`config.mk`:
```
export PLATFORM = asap7
export DESIGN_NAME = gradient_builder
export DESIGN_NICKNAME = d
export VERILOG_FILES = /design/src/rtl/gradient_builder.sv
export SDC_FILE = /design/constraint.sdc
export NUM_CORES = 1
export LEC_CHECK = 0
export BUFFER_PORTS_ARGS = -buffer_cell BUFx2_ASAP7_75t_R
export CORE_AREA = 1.2 1.2 16.4 16.6
export CORNER = BC
export DETAILED_ROUTE_END_ITERATION = 10
export DIE_AREA = 0 0 17.6 17.8
export HOLD_SLACK_MARGIN = 10.0
export PLACE_DENSITY = 0.55
export SYNTH_ARGS = -nofsm -noshare
export SYNTH_HDL_FRONTEND = slang
export SYNTH_SLANG_ARGS = --single-unit
```
`constraint.sdc`:
```
# times in ps, capacitances in fF
create_clock -name clk -period 270 [get_ports clk]
set_input_delay 54 -clock clk [delete_from_list [all_inputs] [get_ports clk]]
set_output_delay 54 -clock clk [all_outputs]
set_load 0.5 [all_outputs]
```
`src/rtl/gradient_builder.sv`:
```
// Full-image central-difference gradient engine: reads four clamped neighbours per pixel
// from a 2-cycle-latency image BRAM and writes halved x/y differences to two gradient BRAMs.
module gradient_builder #(
   parameter int DIMENSION = 64,
   parameter int BIT_DEPTH = 8
) (
   input  logic                                     clk,
   input  logic                                     rst_in,
   input  logic                                     start,
   output logic [$clog2(DIMENSION*DIMENSION)-1:0]   image_address,
   input  logic [BIT_DEPTH-1:0]                     image_pixel,
   output logic [$clog2(DIMENSION*DIMENSION)-1:0]   grad_address,
   output logic signed [BIT_DEPTH-1:0]              x_grad_out,
   output logic signed [BIT_DEPTH-1:0]              y_grad_out,
   output logic                                     grad_wea,
   output logic                                     busy,
   output logic                                     gradient_done
);

   localparam int AW = $clog2(DIMENSION*DIMENSION);
   localparam int CW = $clog2(DIMENSION);
   localparam logic [CW-1:0] ZERO_C = '0;
   localparam logic [CW-1:0] ONE_C  = CW'(1);
   localparam logic [CW-1:0] MAX_C  = CW'(DIMENSION-1);

   typedef enum logic [1:0] {
      IDLE  = 2'd0,
      FETCH = 2'd1,
      WRITE = 2'd2,
      DONE  = 2'd3
   } state_t;

   state_t                      r_state, w_next_state;
   logic [2:0]                  r_phase, w_next_phase;
   logic [CW-1:0]               r_x, r_y, w_next_x, w_next_y;
   logic [BIT_DEPTH-1:0]        r_left, r_right, r_up;
   logic [AW-1:0]               w_next_image_address, w_next_grad_address;
   logic signed [BIT_DEPTH-1:0] w_next_x_grad, w_next_y_grad;
   logic                        w_next_wea, w_next_busy, w_next_done;

   // Phase 0..3 select left, right, up, down; coordinates clamp at the image border.
   function automatic logic [AW-1:0] neighbour_addr(input logic [CW-1:0] x,
                                                    input logic [CW-1:0] y,
                                                    input logic [2:0]    phase);
      logic [CW-1:0] nx;
      logic [CW-1:0] ny;
      nx = x;
      ny = y;
      case (phase)
         3'd0:    nx = (x == ZERO_C) ? x : x - ONE_C;
         3'd1:    nx = (x == MAX_C)  ? x : x + ONE_C;
         3'd2:    ny = (y == ZERO_C) ? y : y - ONE_C;
         3'd3:    ny = (y == MAX_C)  ? y : y + ONE_C;
         default: begin
            nx = x;
            ny = y;
         end
      endcase
      return {ny, nx};
   endfunction

   // One extra bit holds the full difference; the halving shift brings it back in range.
   function automatic logic signed [BIT_DEPTH-1:0] half_diff(input logic [BIT_DEPTH-1:0] a,
                                                             input logic [BIT_DEPTH-1:0] b);
      logic signed [BIT_DEPTH:0] diff;
      diff = $signed({1'b0, a}) - $signed({1'b0, b});
      diff = diff >>> 1;
      return $signed(diff[BIT_DEPTH-1:0]);
   endfunction

   // Next-state, pixel walk and next values of every registered output.
   always_comb begin
      w_next_state         = r_state;
      w_next_phase         = r_phase;
      w_next_x             = r_x;
      w_next_y             = r_y;
      w_next_image_address = image_address;
      w_next_grad_address  = grad_address;
      w_next_x_grad        = x_grad_out;
      w_next_y_grad        = y_grad_out;

      case (r_state)
         IDLE: begin
            if (start) begin
               w_next_state = FETCH;
               w_next_phase = 3'd0;
               w_next_x     = ZERO_C;
               w_next_y     = ZERO_C;
            end else begin
               w_next_state = IDLE;
            end
         end
         FETCH: begin
            if (r_phase == 3'd5) begin
               w_next_state = WRITE;
               w_next_phase = 3'd0;
            end else begin
               w_next_phase = r_phase + 3'd1;
            end
         end
         WRITE: begin
            if ((r_x == MAX_C) && (r_y == MAX_C)) begin
               w_next_state = DONE;
            end else begin
               w_next_state = FETCH;
               w_next_phase = 3'd0;
               if (r_x == MAX_C) begin
                  w_next_x = ZERO_C;
                  w_next_y = r_y + ONE_C;
               end else begin
                  w_next_x = r_x + ONE_C;
               end
            end
         end
         DONE:    w_next_state = IDLE;
         default: w_next_state = IDLE;
      endcase

      if ((w_next_state == FETCH) && (w_next_phase < 3'd4)) begin
         w_next_image_address = neighbour_addr(w_next_x, w_next_y, w_next_phase);
      end else begin
         w_next_image_address = image_address;
      end

      // The down neighbour arrives on the last fetch cycle and is used straight from the bus.
      if ((r_state == FETCH) && (r_phase == 3'd5)) begin
         w_next_grad_address = {r_y, r_x};
         w_next_x_grad       = half_diff(r_right, r_left);
         w_next_y_grad       = half_diff(image_pixel, r_up);
      end else begin
         w_next_grad_address = grad_address;
      end

      w_next_wea  = (w_next_state == WRITE);
      w_next_busy = (w_next_state == FETCH) || (w_next_state == WRITE);
      w_next_done = (w_next_state == DONE);
   end

   // State, pixel position and registered outputs.
   always_ff @(posedge clk or negedge rst_in) begin
      if (!rst_in) begin
         r_state       <= IDLE;
         r_phase       <= 3'd0;
         r_x           <= ZERO_C;
         r_y           <= ZERO_C;
         image_address <= '0;
         grad_address  <= '0;
         x_grad_out    <= '0;
         y_grad_out    <= '0;
         grad_wea      <= 1'b0;
         busy          <= 1'b0;
         gradient_done <= 1'b0;
      end else begin
         r_state       <= w_next_state;
         r_phase       <= w_next_phase;
         r_x           <= w_next_x;
         r_y           <= w_next_y;
         image_address <= w_next_image_address;
         grad_address  <= w_next_grad_address;
         x_grad_out    <= w_next_x_grad;
         y_grad_out    <= w_next_y_grad;
         grad_wea      <= w_next_wea;
         busy          <= w_next_busy;
         gradient_done <= w_next_done;
      end
   end

   // Neighbour capture two cycles after each issued address.
   always_ff @(posedge clk or negedge rst_in) begin
      if (!rst_in) begin
         r_left  <= '0;
         r_right <= '0;
         r_up    <= '0;
      end else if (r_state == FETCH) begin
         case (r_phase)
            3'd2:    r_left  <= image_pixel;
            3'd3:    r_right <= image_pixel;
            3'd4:    r_up    <= image_pixel;
            default: r_left  <= r_left;
         endcase
      end else begin
         r_left <= r_left;
      end
   end

endmodule

```
==> results of run 1 <==
==> cells in the mapped netlist (all sizes together) (2+ instances only) <==
cell type / n / share of area, %
AO32: 2 / 0.31
INV: 99 / 6.0
AND2: 25 / 3.1
OA211: 8 / 1.3
XOR2: 3 / 0.64
NAND2: 61 / 7.3
AO22: 4 / 0.74
FA: 11 / 3.0
MAJ: 6 / 1.1
OAI21: 4 / 0.63
NOR3: 3 / 0.64
DFFASRHQN: 84 / 43
AND4: 8 / 1.1
AOI21: 11 / 1.7
AO31: 2 / 0.63
AO21: 31 / 3.6
OR5: 2 / 0.31
OA22: 4 / 0.78
OR3: 20 / 2.4
AO211: 3 / 0.94
OA21: 53 / 7.2
OR4: 8 / 1.1
BUF: 28 / 3.3
OR2: 8 / 0.94
OA31: 3 / 0.88
AOI221: 2 / 0.55
NOR2: 11 / 1.3
AOI22: 7 / 1.4
NAND3: 2 / 0.43
XNOR2: 7 / 1.5
AOI211: 3 / 0.70
AND3: 8 / 0.94
==> cells in the final DEF, fill, tap and decap left out, types with 9 or more instances in the layout <==
cell / count
INVx1_ASAP7_75t_R: 92
DFFASRHQNx1_ASAP7_75t_R: 84
TIEHIx1_ASAP7_75t_R: 84
BUFx3_ASAP7_75t_R: 65
NAND2x1_ASAP7_75t_R: 57
OA21x2_ASAP7_75t_R: 53
BUFx2_ASAP7_75t_R: 53
AO21x1_ASAP7_75t_R: 31
AND2x2_ASAP7_75t_R: 21
OR3x1_ASAP7_75t_R: 19
AOI21x1_ASAP7_75t_R: 11
FAx1_ASAP7_75t_R: 11
NOR2x1_ASAP7_75t_R: 10
BUFx4_ASAP7_75t_R: 9
==> logic make-up (layout without fill, tap and decap cells) <==
kind of cell / count (synthesis) / count (layout) / share of synthesized area, %
AOI/OAI and AO/OA: 141 / 141 / 22.3
xor gates and xnor gates: 10 / 10 / 2.17
adders and majority gates: 17 / 17 / 4.06
buffers and inverters: 127 / 240 / 9.26
DFF: 84 / 84 / 42.7
other: 1 / 84 / 0.0586
and+or+nand+nor: 156 / 156 / 19.5
==> final cells by class <==
cell class | count | area, um^2
Clock buffer | 10 | 1.09
Fill cell | 1126 | 136
Timing Repair Buffer | 125 | 10.6
Multi-Input combinational cell | 324 | 36.1
Tap cell | 112 | 3.27
Sequential cell | 84 | 31.8
Inverter | 99 | 4.52
Tie cell | 84 | 3.67
Clock inverter | 6 | 1.27
==> worst max-delay path, cell delays in order, from the launching register on <==
cell and delay, ps:
DFFASRHQNx1_ASAP7_75t_R 46, INVx1_ASAP7_75t_R 13, FAx1_ASAP7_75t_R 19, INVx1_ASAP7_75t_R 12
FAx1_ASAP7_75t_R 17, INVx1_ASAP7_75t_R 12, FAx1_ASAP7_75t_R 17, INVx1_ASAP7_75t_R 12
FAx1_ASAP7_75t_R 17, INVx1_ASAP7_75t_R 12, FAx1_ASAP7_75t_R 17, INVx1_ASAP7_75t_R 12
FAx1_ASAP7_75t_R 22, FAx1_ASAP7_75t_R 40, NAND2x1_ASAP7_75t_R 14, OA21x2_ASAP7_75t_R 17
==> power groups by stage <==
stage | sequential, uW | combinational (uW) | clock (uW)
after floorplan | 836 | 1260 | 0
after global placement | 857 | 1600 | 0
after detailed placement | 860 | 1620 | 0
after CTS | 846 | 1640 | 317
after global routing | 858 | 1740 | 331
final | 845 | 1650 | 311
==> routing by layer <==
layer / track usage, % / up-vias / share of wire (%)
M7: 0 / - / 0
M6: 0 / 0 / 0
M5: 1.38 / 0 / 2.3
M4: 1.75 / 51 / 5.6
M3: 13.2 / 205 / 53
M2: 13.4 / 3036 / 39
M1: - / 2026 / -
==> repair_timing <==
| item | CTS | global route |
|---|---|---|
| gates cloned | 0 | 0 |
| hold buffers | 0 | 0 |
| setup buffers | 5 | 3 |
| setup endpoints to repair | 15 | 18 |
| pin swaps | 9 | 9 |
| gates resized for setup | 4 | 5 |
==> final timing paths <==
kind / cells past startpoint / to / startpoint
worst max register to register: 15 / y_grad_out[6] / r_up[1]
worst min register to register: 1 / image_address[2] / image_address[2]
min in group clk: 2 / r_left[6] / image_pixel[6]
worst min-delay path: 1 / busy / rst_in
worst max-delay path: 15 / y_grad_out[6] / r_up[1]
max in group asynchronous: 2 / grad_address[11] / rst_in
==> sequential cells by signal (all words and copies together), names as in the netlist <==
| register | cells |
|---|---|
| busy | 1 |
| grad_address | 12 |
| grad_wea | 1 |
| gradient_done | 1 |
| image_address | 12 |
| r_left | 8 |
| r_phase | 3 |
| r_right | 8 |
| r_state | 2 |
| r_up | 8 |
| r_x | 6 |
| r_y | 6 |
| x_grad_out | 8 |
| y_grad_out | 8 |
==> through the flow <==
step | util (%) | hold WS (ps) | total power [uW] | std cells | setup TNS, ps
after floorplan | - | 37.1 | 2100 | 619 | -164
after global placement | 38.9 | 38.3 | 2460 | 820 | -127
after detailed placement | 38.9 | 38.6 | 2480 | 820 | -142
after CTS | 40.2 | 14.1 | 2810 | 841 | -95.6
after global routing | 40.4 | 13.9 | 2930 | 844 | -209
final | 40.4 | 13.1 | 2810 | 844 | -72.2
==> implementation parameters, run 1 <==
Parameter                              Value

Pwr
  Seq pwr share    between 30 and 40%
  Internal power    1730 uW
  Switching power of the nets    1080 uW
  Leakage Power    0.0502 uW
  Areal power density over the cells    30400 nW/um^2
  Combinational fraction of design power    58.9%
  Switching power share of the total    38.6%
  Clk network pwr share    11.1%
  Maximum ir drop on the vdd rail    0.00707 V

Clock tree
  Clock transition at the register clock pins on the worst setup and hold paths after CTS    approximately 22 ps
  Clock buffers created by TritonCTS    9
  Total number of H-tree levels    3
  Latest clock arrival within the worst-skew pair    51 ps
  Clock sink total    84
  Largest buffer count on any clock path    2
  Root buf cell    BUFx4_ASAP7_75t_R
  Clock tree from TritonCTS    built

Detailed routing
  Drt wl/cell    approximately 1.8 um
  Length of routed wiring on M2    around 600 um
  Via density    6.30
  Number of vias after detailed routing    between 5k and 6k
  Remaining routing DRC violations    0
  Routed wire length on M3    around 800 um
  Antenna Nets Post-Route    0
  Number of design-rule violations left by the first detailed-router iteration    roughly 120
  M4 layer wire length in the routed design    ~87 um
  Total detailed-routing wirelength    1540 um
  1st-pass router iterations    3

STA
  Final count of negative-setup-slack endpoints    7
  Max Transition Viols Final    0
  RSZ-0062 raised after global routing    yes
  Hold violation count in the final report    0
  Final critical delay including setup and external delays    just over 300 ps
  Final critical-path share of the clock period    115%
  Max frequency    3220 MHz
  Slew margin rel.    around 66%
  Clock Skews    about 4 ps
  Worst-margin pin slew    110 ps
  Final WS setup    -40.3 ps

Status
  Run status    complete, but fails checks
  Failing checks    negative setup slack

Critical path
  Maximum fanout encountered on the critical timing path    2
  WP data required    309 ps
  Worst reg2reg setup slack    -40 ps
  Worst endpoint data arrival time    349 ps
  CP Class    reg2reg
  Sort of element at the end of the critical path    flop
  Category of the worst setup path launch point    flop

Placement
  Worst slack at placement    -63.4 ps
  HPWL Detailed    1190 um
  Post-DP Area    89.0 um^2
  Routability Congestion    0.557
  IO buf count    53

Global routing
  Maximum number of pins on one net before global-route repair    45
  Vias in the first global route    5073
  Overall overflow remaining after global route    0
  First-pass GRT wire length    2510 um
  Global-route usage over all layers    6.13%

Yosys
  Distinct cells, synth    50
  Async set or reset register ratio after synthesis    100%
  Number of warnings reported in the yosys synthesis log    1
  Dominant register cell in the synthesized netlist    DFFASRHQNx1_ASAP7_75t_R
  Per-instance average area after synthesis    0.139 um^2
  Number of cells produced by synthesis    between 500 and 600
  Synth Register Bits    between 80 and 90
  Netlist Area Pre-Place    74.6 um^2
  Post-synthesis sequential area ratio    42.7%

Final layout
  Share of post-route cells with drive strength above 1    38.3%
  Antenna diode instance count    0
  Final net count    749
  P&R area growth vs syn    23.8%
  Cell area after layout    92.4 um^2

Die
  DIE HEIGHT    between 15 and 20 um
  Area of the die    313 um^2
  DIE WIDTH    17.6 um
  Initial Utilization    between 30% and 40%
  Placeable Area    229 um^2
  I/O pin cnt    54
  Number of placement rows    between 50 and 60

Flow run
  Maximum capacitance violations    0

Hold path
  Hold/Removal Path Class    in2async
(Power assumes the default switching activity.)
==> run 2: changes to the inputs <==
--- a/config.mk
+++ b/config.mk
@@ -12,6 +12,7 @@
 export DIE_AREA = 0 0 17.6 17.8
 export HOLD_SLACK_MARGIN = 10.0
 export PLACE_DENSITY = 0.55
+export SKIP_LAST_GASP = 1
 export SYNTH_ARGS = -nofsm -noshare
 export SYNTH_HDL_FRONTEND = slang
 export SYNTH_SLANG_ARGS = --single-unit
==> implementation parameters, run 2 (synthesis gave the netlist of run 1 again) <==
Parameter                              Value

Critical path
  Slowest CP cell    DFFASRHQNx1_ASAP7_75t_R
  Category of the worst setup path launch point    flop
  Most numerous cell on the critical path    FAx1_ASAP7_75t_R
  Buffer and inverter count on the worst path    6
  Sort of element at the end of the critical path    flop
  CP Class    reg2reg
  WP data required    309 ps
  Cell-by-cell trace of the critical path    INVx1 > FAx1 > INVx1 > FAx1 > INVx1 > FAx1 > INVx1 > FAx1 > INVx1 > FAx1 > INVx1 > FAx1 > FAx1 > NAND2x1 > OA21x2
  Maximum single-stage delay on the critical path    46 ps
  Family of cells with the greatest summed delay on the critical path    adder cells
  Worst endpoint data arrival time    349 ps
  Maximum fanout encountered on the critical timing path    2

Die
  DIE WIDTH    17.6 um
  Placeable Area    229 um^2
  Area of the die    313 um^2
  Initial Utilization    32.6%
  Number of placement rows    56
  DIE HEIGHT    17.8 um
  I/O pin cnt    54

Detailed routing
  Antenna Nets Post-Route    0
  Routed wire length on M3    a little over 800 um
  M4 layer wire length in the routed design    87 um
  Number of design-rule violations left by the first detailed-router iteration    ~120
  Remaining routing DRC violations    0
  Via density    6.30
  Length of routed wiring on M2    600 um
  Drt wl/cell    1.82 um
  Total detailed-routing wirelength    between 1500 and 2000 um
  Number of vias after detailed routing    5318
  1st-pass router iterations    3

Pwr
  Maximum ir drop on the vdd rail    0.00707 V
  Switching power of the nets    between 1000 and 1500 uW
  Switching power share of the total    38.6%
  Combinational fraction of design power    58.9%
  Areal power density over the cells    ~30000 nW/um^2
  Clk network pwr share    between 10% and 20%
  Post-layout power    2810 uW
  Leakage Power    roughly 0.05 uW
  Internal power    1730 uW
  Seq pwr share    30.1%

Final layout
  Most common library cell in the layout ignoring fill and taps    INVx1_ASAP7_75t_R
  P&R area growth vs syn    23.8%
  Share of post-route cells with drive strength above 1    38.3%
  Fin cells    around 840
  Biggest registers after layout    grad_address: 12 flops, image_address: 12 flops
  Most frequent cells in the layout    INVx1_ASAP7_75t_R, DFFASRHQNx1_ASAP7_75t_R, TIEHIx1_ASAP7_75t_R
  Final net count    749
  Antenna diode instance count    0

STA
  Final WS setup    -40.3 ps
  Max Transition Viols Final    0
  Worst-margin pin slew    ~110 ps
  Final critical delay including setup and external delays    310 ps
  RSZ-0062 raised after global routing    yes
  Clock Skews    4.01 ps
  Final count of negative-setup-slack endpoints    7
  Hold violation count in the final report    0
  Slew margin rel.    65.5%
  Max frequency    3220 MHz
  Final critical-path share of the clock period    115%

Global routing
  Overall overflow remaining after global route    0
  Global-route usage over all layers    6.13%
  Vias in the first global route    5073
  Maximum number of pins on one net before global-route repair    between 40 and 50
  First-pass GRT wire length    2510 um

Clock tree
  Latest clock arrival within the worst-skew pair    51 ps
  Total number of H-tree levels    3
  Clock tree from TritonCTS    built
  Clock buffers created by TritonCTS    9
  Largest buffer count on any clock path    2
  Root buf cell    BUFx4_ASAP7_75t_R
  Clock transition at the register clock pins on the worst setup and hold paths after CTS    between 20 and 25 ps
  Clock sink total    84

Status
  Run status    complete, but fails checks
  Failing checks    negative setup slack

Placement
  IO buf count    53
  Instance count after placement with tap cells included    820
  HPWL Detailed    around 1200 um
  Routability Congestion    about 0.56

Flow run
  Maximum capacitance violations    0

Hold path
  Hold/Removal Path Class    in2async
-- run 2: cell counts in the layout (fill, tap and decap cells not counted) --
Identical to the previous run, type by type.
-- run 2: cell type report --
| class | instances | area (um^2) |
|---|---|---|
| inverters | 99 | 4.52 |
| flip-flops and latches | 84 | 31.8 |
| well taps | 112 | 3.27 |
| tie cells | 84 | 3.67 |
| fillers | 1126 | 136 |
| multi-input cells | 324 | 36.1 |
| clock inverters | 6 | 1.27 |
| repair buffers | 125 | 10.6 |
| clock buffers | 10 | 1.09 |
-- run 2: metrics by stage --
| stage | setup WS (ps) | instance area [um^2] | hold WS (ps) | util [%] | setup TNS, ps |
|---|---|---|---|---|---|
| 2_1_floorplan | -31.6 | 78.5 | 37.1 | - | -164 |
| 3_3_place_gp | -58.6 | 89.0 | 38.3 | 38.9 | -127 |
| 3_5_place_dp | -63.4 | 89.0 | 38.6 | 38.9 | -142 |
| 4_1_cts | -46.4 | 92.0 | 14.1 | 40.2 | -95.6 |
| 5_1_grt | -55.2 | 92.4 | 13.9 | 40.4 | -209 |
| 6_report | -40.3 | 92.4 | 13.1 | 40.4 | -72.2 |
-- run 2: what timing repair did --
| action | in CTS | in global routing |
|---|---|---|
| setup endpoints to repair | 15 | 18 |
| hold buffers | 0 | 0 |
| pin swaps | 9 | 8 |
| setup buffers | 5 | 3 |
| hold endpoints to repair | 0 | 0 |
| resized for setup | 4 | 5 |
| gates cloned | 0 | 0 |
-- run 2: routing by layer --
layer,GRT usage (%),up-vias,share of wire [%]
M7,0,-,0
M6,0,0,0
M5,1.38,0,2.3
M4,1.75,51,5.6
M3,13.2,205,53
M2,13.4,3036,39
M1,-,2026,-
-- run 2: final timing paths --
check                            startpoint                to  slack [ps]  cells after the start
max                                 r_up[1]     y_grad_out[6]         -40                     15
min                                  rst_in              busy          13                      1
max reg2reg                         r_up[1]     y_grad_out[6]         -40                     15
min reg2reg                image_address[2]  image_address[2]          39                      1
max in group asynchronous            rst_in  grad_address[11]         188                      2
min in group clk             image_pixel[6]         r_left[6]          19                      2
-- run 2: power groups by stage --
stage / Sequential, uW / Combinational, uW / Clock [uW]
after global placement: 857 / 1600 / 0
after floorplan: 836 / 1260 / 0
after CTS: 846 / 1640 / 317
final: 845 / 1650 / 311
after global routing: 858 / 1740 / 331
after detailed placement: 860 / 1620 / 0
==> run 3: changes to the inputs <==
--- a/config.mk
+++ b/config.mk
@@ -5,11 +5,13 @@
 export SDC_FILE = /design/constraint.sdc
 export NUM_CORES = 1
 export LEC_CHECK = 0
+export ABC_AREA = 1
 export BUFFER_PORTS_ARGS = -buffer_cell BUFx2_ASAP7_75t_R
-export CORE_AREA = 1.2 1.2 16.4 16.6
+export CORE_AREA = 1.2 1.2 16.3 16.5
 export CORNER = BC
+export CTS_CLUSTER_SIZE = 14
 export DETAILED_ROUTE_END_ITERATION = 10
-export DIE_AREA = 0 0 17.6 17.8
+export DIE_AREA = 0 0 17.5 17.7
 export HOLD_SLACK_MARGIN = 10.0
 export PLACE_DENSITY = 0.55
 export SKIP_LAST_GASP = 1
==> implementation parameters, run 3 <==
Parameter                              Value

Status
  Run status    complete, but fails checks
  Failing checks    negative setup slack

Yosys
  Top area cells in the synthesized netlist    DFFASRHQNx1_ASAP7_75t_R, NOR2x1_ASAP7_75t_R, AO21x1_ASAP7_75t_R, INVx1_ASAP7_75t_R, AOI21x1_ASAP7_75t_R
  Number of warnings reported in the yosys synthesis log    1
  Per-instance average area after synthesis    0.134 um^2
  Netlist Area Pre-Place    73.9 um^2
  Post-synthesis sequential area ratio    43.1%
  Distinct cells, synth    31
  Cell with the most instances after synthesis    INVx1_ASAP7_75t_R
  Synth top area share    43.1%
  Leading area contributor after synthesis    DFFASRHQNx1_ASAP7_75t_R
  Synth Register Bits    84
  Most common library cells after synthesis    INVx1_ASAP7_75t_R, DFFASRHQNx1_ASAP7_75t_R, NOR2x1_ASAP7_75t_R, AO21x1_ASAP7_75t_R, AOI21x1_ASAP7_75t_R
  Number of cells produced by synthesis    553
  Async set or reset register ratio after synthesis    100%
  Dominant register cell in the synthesized netlist    DFFASRHQNx1_ASAP7_75t_R

Critical path
  Worst endpoint data arrival time    ~340 ps
  WP data required    306 ps
  Sort of element at the end of the critical path    flop
  Slowest CP cell    DFFASRHQNx1_ASAP7_75t_R
  Family of cells with the greatest summed delay on the critical path    adder cells
  CP Class    reg2reg
  Maximum fanout encountered on the critical timing path    2
  Cell-by-cell trace of the critical path    NOR2x1 > FAx1 > INVx1 > FAx1 > INVx1 > FAx1 > INVx1 > FAx1 > INVx1 > FAx1 > INVx1 > FAx1 > FAx1 > NOR2x1 > AO21x1
  Category of the worst setup path launch point    flop
  Buffer and inverter count on the worst path    5
  Maximum single-stage delay on the critical path    47 ps
  Most numerous cell on the critical path    FAx1_ASAP7_75t_R

Die
  DIE WIDTH    around 18 um
  Initial Utilization    roughly a third
  Area of the die    310 um^2
  Placeable Area    227 um^2
  DIE HEIGHT    17.7 um
  I/O pin cnt    54
  Number of placement rows    56

Placement
  Worst slack at placement    -53.6 ps
  Post-DP Area    around 86 um^2
  HPWL Detailed    between 1000 and 1500 um
  Routability Congestion    0.542
  IO buf count    53

Detailed routing
  Number of vias after detailed routing    between 4k and 5k
  Drt wl/cell    1.65 um
  1st-pass router iterations    2
  Number of design-rule violations left by the first detailed-router iteration    95
  Via density    a little under 6
  Total detailed-routing wirelength    between 1000 and 1500 um
  Antenna Nets Post-Route    0
  Remaining routing DRC violations    0

STA
  Hold WS    18.2 ps
  Clock Skews    3.80 ps
  Final count of negative-setup-slack endpoints    1
  Max Transition Viols Final    0
  Final critical delay including setup and external delays    303 ps
  RSZ-0062 raised after global routing    yes
  Worst-margin pin slew    151 ps
  Final WS setup    -33.4 ps
  Max frequency    3300 MHz
  Hold violation count in the final report    0
  Final critical-path share of the clock period    112%
  Slew margin rel.    52.9%

Final layout
  Antenna diode instance count    0
  P&R area growth vs syn    20.8%
  Most frequent cells in the layout    INVx1_ASAP7_75t_R, DFFASRHQNx1_ASAP7_75t_R, TIEHIx1_ASAP7_75t_R
  Share of post-route cells with drive strength above 1    24.3%
  Most common library cell in the layout ignoring fill and taps    INVx1_ASAP7_75t_R
  Final net count    approximately 750
  Biggest registers after layout    grad_address: 12 flops, image_address: 12 flops
  Cell area after layout    89.3 um^2
  Fill cell count    ~1.1k

Clock tree
  Total number of H-tree levels    3
  Largest buffer count on any clock path    2
  Clock tree from TritonCTS    built
  Clock transition at the register clock pins on the worst setup and hold paths after CTS    21 ps
  Latest clock arrival within the worst-skew pair    50 ps
  Clock sink total    84
  Clock buffers created by TritonCTS    9
  Root buf cell    BUFx4_ASAP7_75t_R

Global routing
  First-pass GRT wire length    between 2000 and 2500 um
  Global-route usage over all layers    5.60%
  Vias in the first global route    4708
  Overall overflow remaining after global route    0
  Maximum number of pins on one net before global-route repair    85

Pwr
  Leakage Power    around 0.044 uW
  Areal power density over the cells    29600 nW/um^2
  Maximum ir drop on the vdd rail    0.00669 V

Flow run
  Maximum capacitance violations    0

Hold path
  Hold/Removal Path Class    in2async
-- run 3: metrics by stage --
step                instances  util [%]  power [uW]  setup TNS, ps
floorplan                 636         -        1990          -27.3
global placement          816      38.0        2290          -85.9
detailed placement        816      38.0        2290          -87.0
CTS                       832      38.9        2650          -36.3
global route              841      39.3        2760           -104
finish                    841      39.3        2640          -33.4
-- run 3: layout make-up --
class,instances,area (um^2),share of cell area [%]
tap,112,3.27,3.66
clock buffer,13,1.79,2.01
timing repair buffer,93,7.54,8.44
inverter,128,5.77,6.47
tie,84,3.67,4.11
clock inverter,3,0.277,0.310
sequential,84,31.8,35.7
multi-input combinational,324,35.1,39.3
-- run 3: logic make-up after synthesis --
kind of cell    count (synthesis)  share of synthesized area [%]
simple gates                  161                           22.0
buf+inv                       144                           9.47
compound gates                141                           20.0
flops                          84                           43.1
xor+xnor                       11                           2.39
fa+ha+maj                      11                           3.04
other cells                     1                         0.0592
-- run 3: worst reg2reg max path: stages (launching register included) --
cell and delay, ps:
DFFASRHQNx1_ASAP7_75t_R 47, NOR2x1_ASAP7_75t_R 13, FAx1_ASAP7_75t_R 18, INVx1_ASAP7_75t_R 12, FAx1_ASAP7_75t_R 17, INVx1_ASAP7_75t_R 12
FAx1_ASAP7_75t_R 17, INVx1_ASAP7_75t_R 12, FAx1_ASAP7_75t_R 17, INVx1_ASAP7_75t_R 12, FAx1_ASAP7_75t_R 17, INVx1_ASAP7_75t_R 12
FAx1_ASAP7_75t_R 22, FAx1_ASAP7_75t_R 41, NOR2x1_ASAP7_75t_R 11, AO21x1_ASAP7_75t_R 12
-- run 3: repair_timing --
action | CTS | global route
setup endpoints to repair | 2 | 14
hold buffers | 0 | 0
pin swaps | 0 | 10
resized for setup | 0 | 2
setup buffers | 0 | 9
-- run 3: per-layer routing --
metal	wire, um	global-route usage [%]	up-vias	part of all wire [%]
M3	740	12.1	167	53
M2	531	11.9	2706	38
M5	30	1.43	0	2.2
M7	0	0	-	0
M4	81	1.78	42	5.9
M1	-	-	1934	-
M6	0	0	0	0
-- run 3: worst paths after layout --
| path | from | endpoint | slack, ps | cells after the start |
|---|---|---|---|---|
| max reg2reg | r_up[0] | y_grad_out[6] | -33 | 15 |
| max | r_up[0] | y_grad_out[6] | -33 | 15 |
| min reg2reg | image_address[5] | image_address[5] | 40 | 1 |
| min | rst_in | x_grad_out[2] | 18 | 2 |
| max in group asynchronous | rst_in | r_y[4] | 205 | 2 |
| min in group clk | image_pixel[3] | r_up[3] | 19 | 2 |
-- run 3: power breakdown --
part	switching (uW)	total, uW	internal [uW]
combinational	826	1520	691
sequential	131	776	645
clock	171	349	179
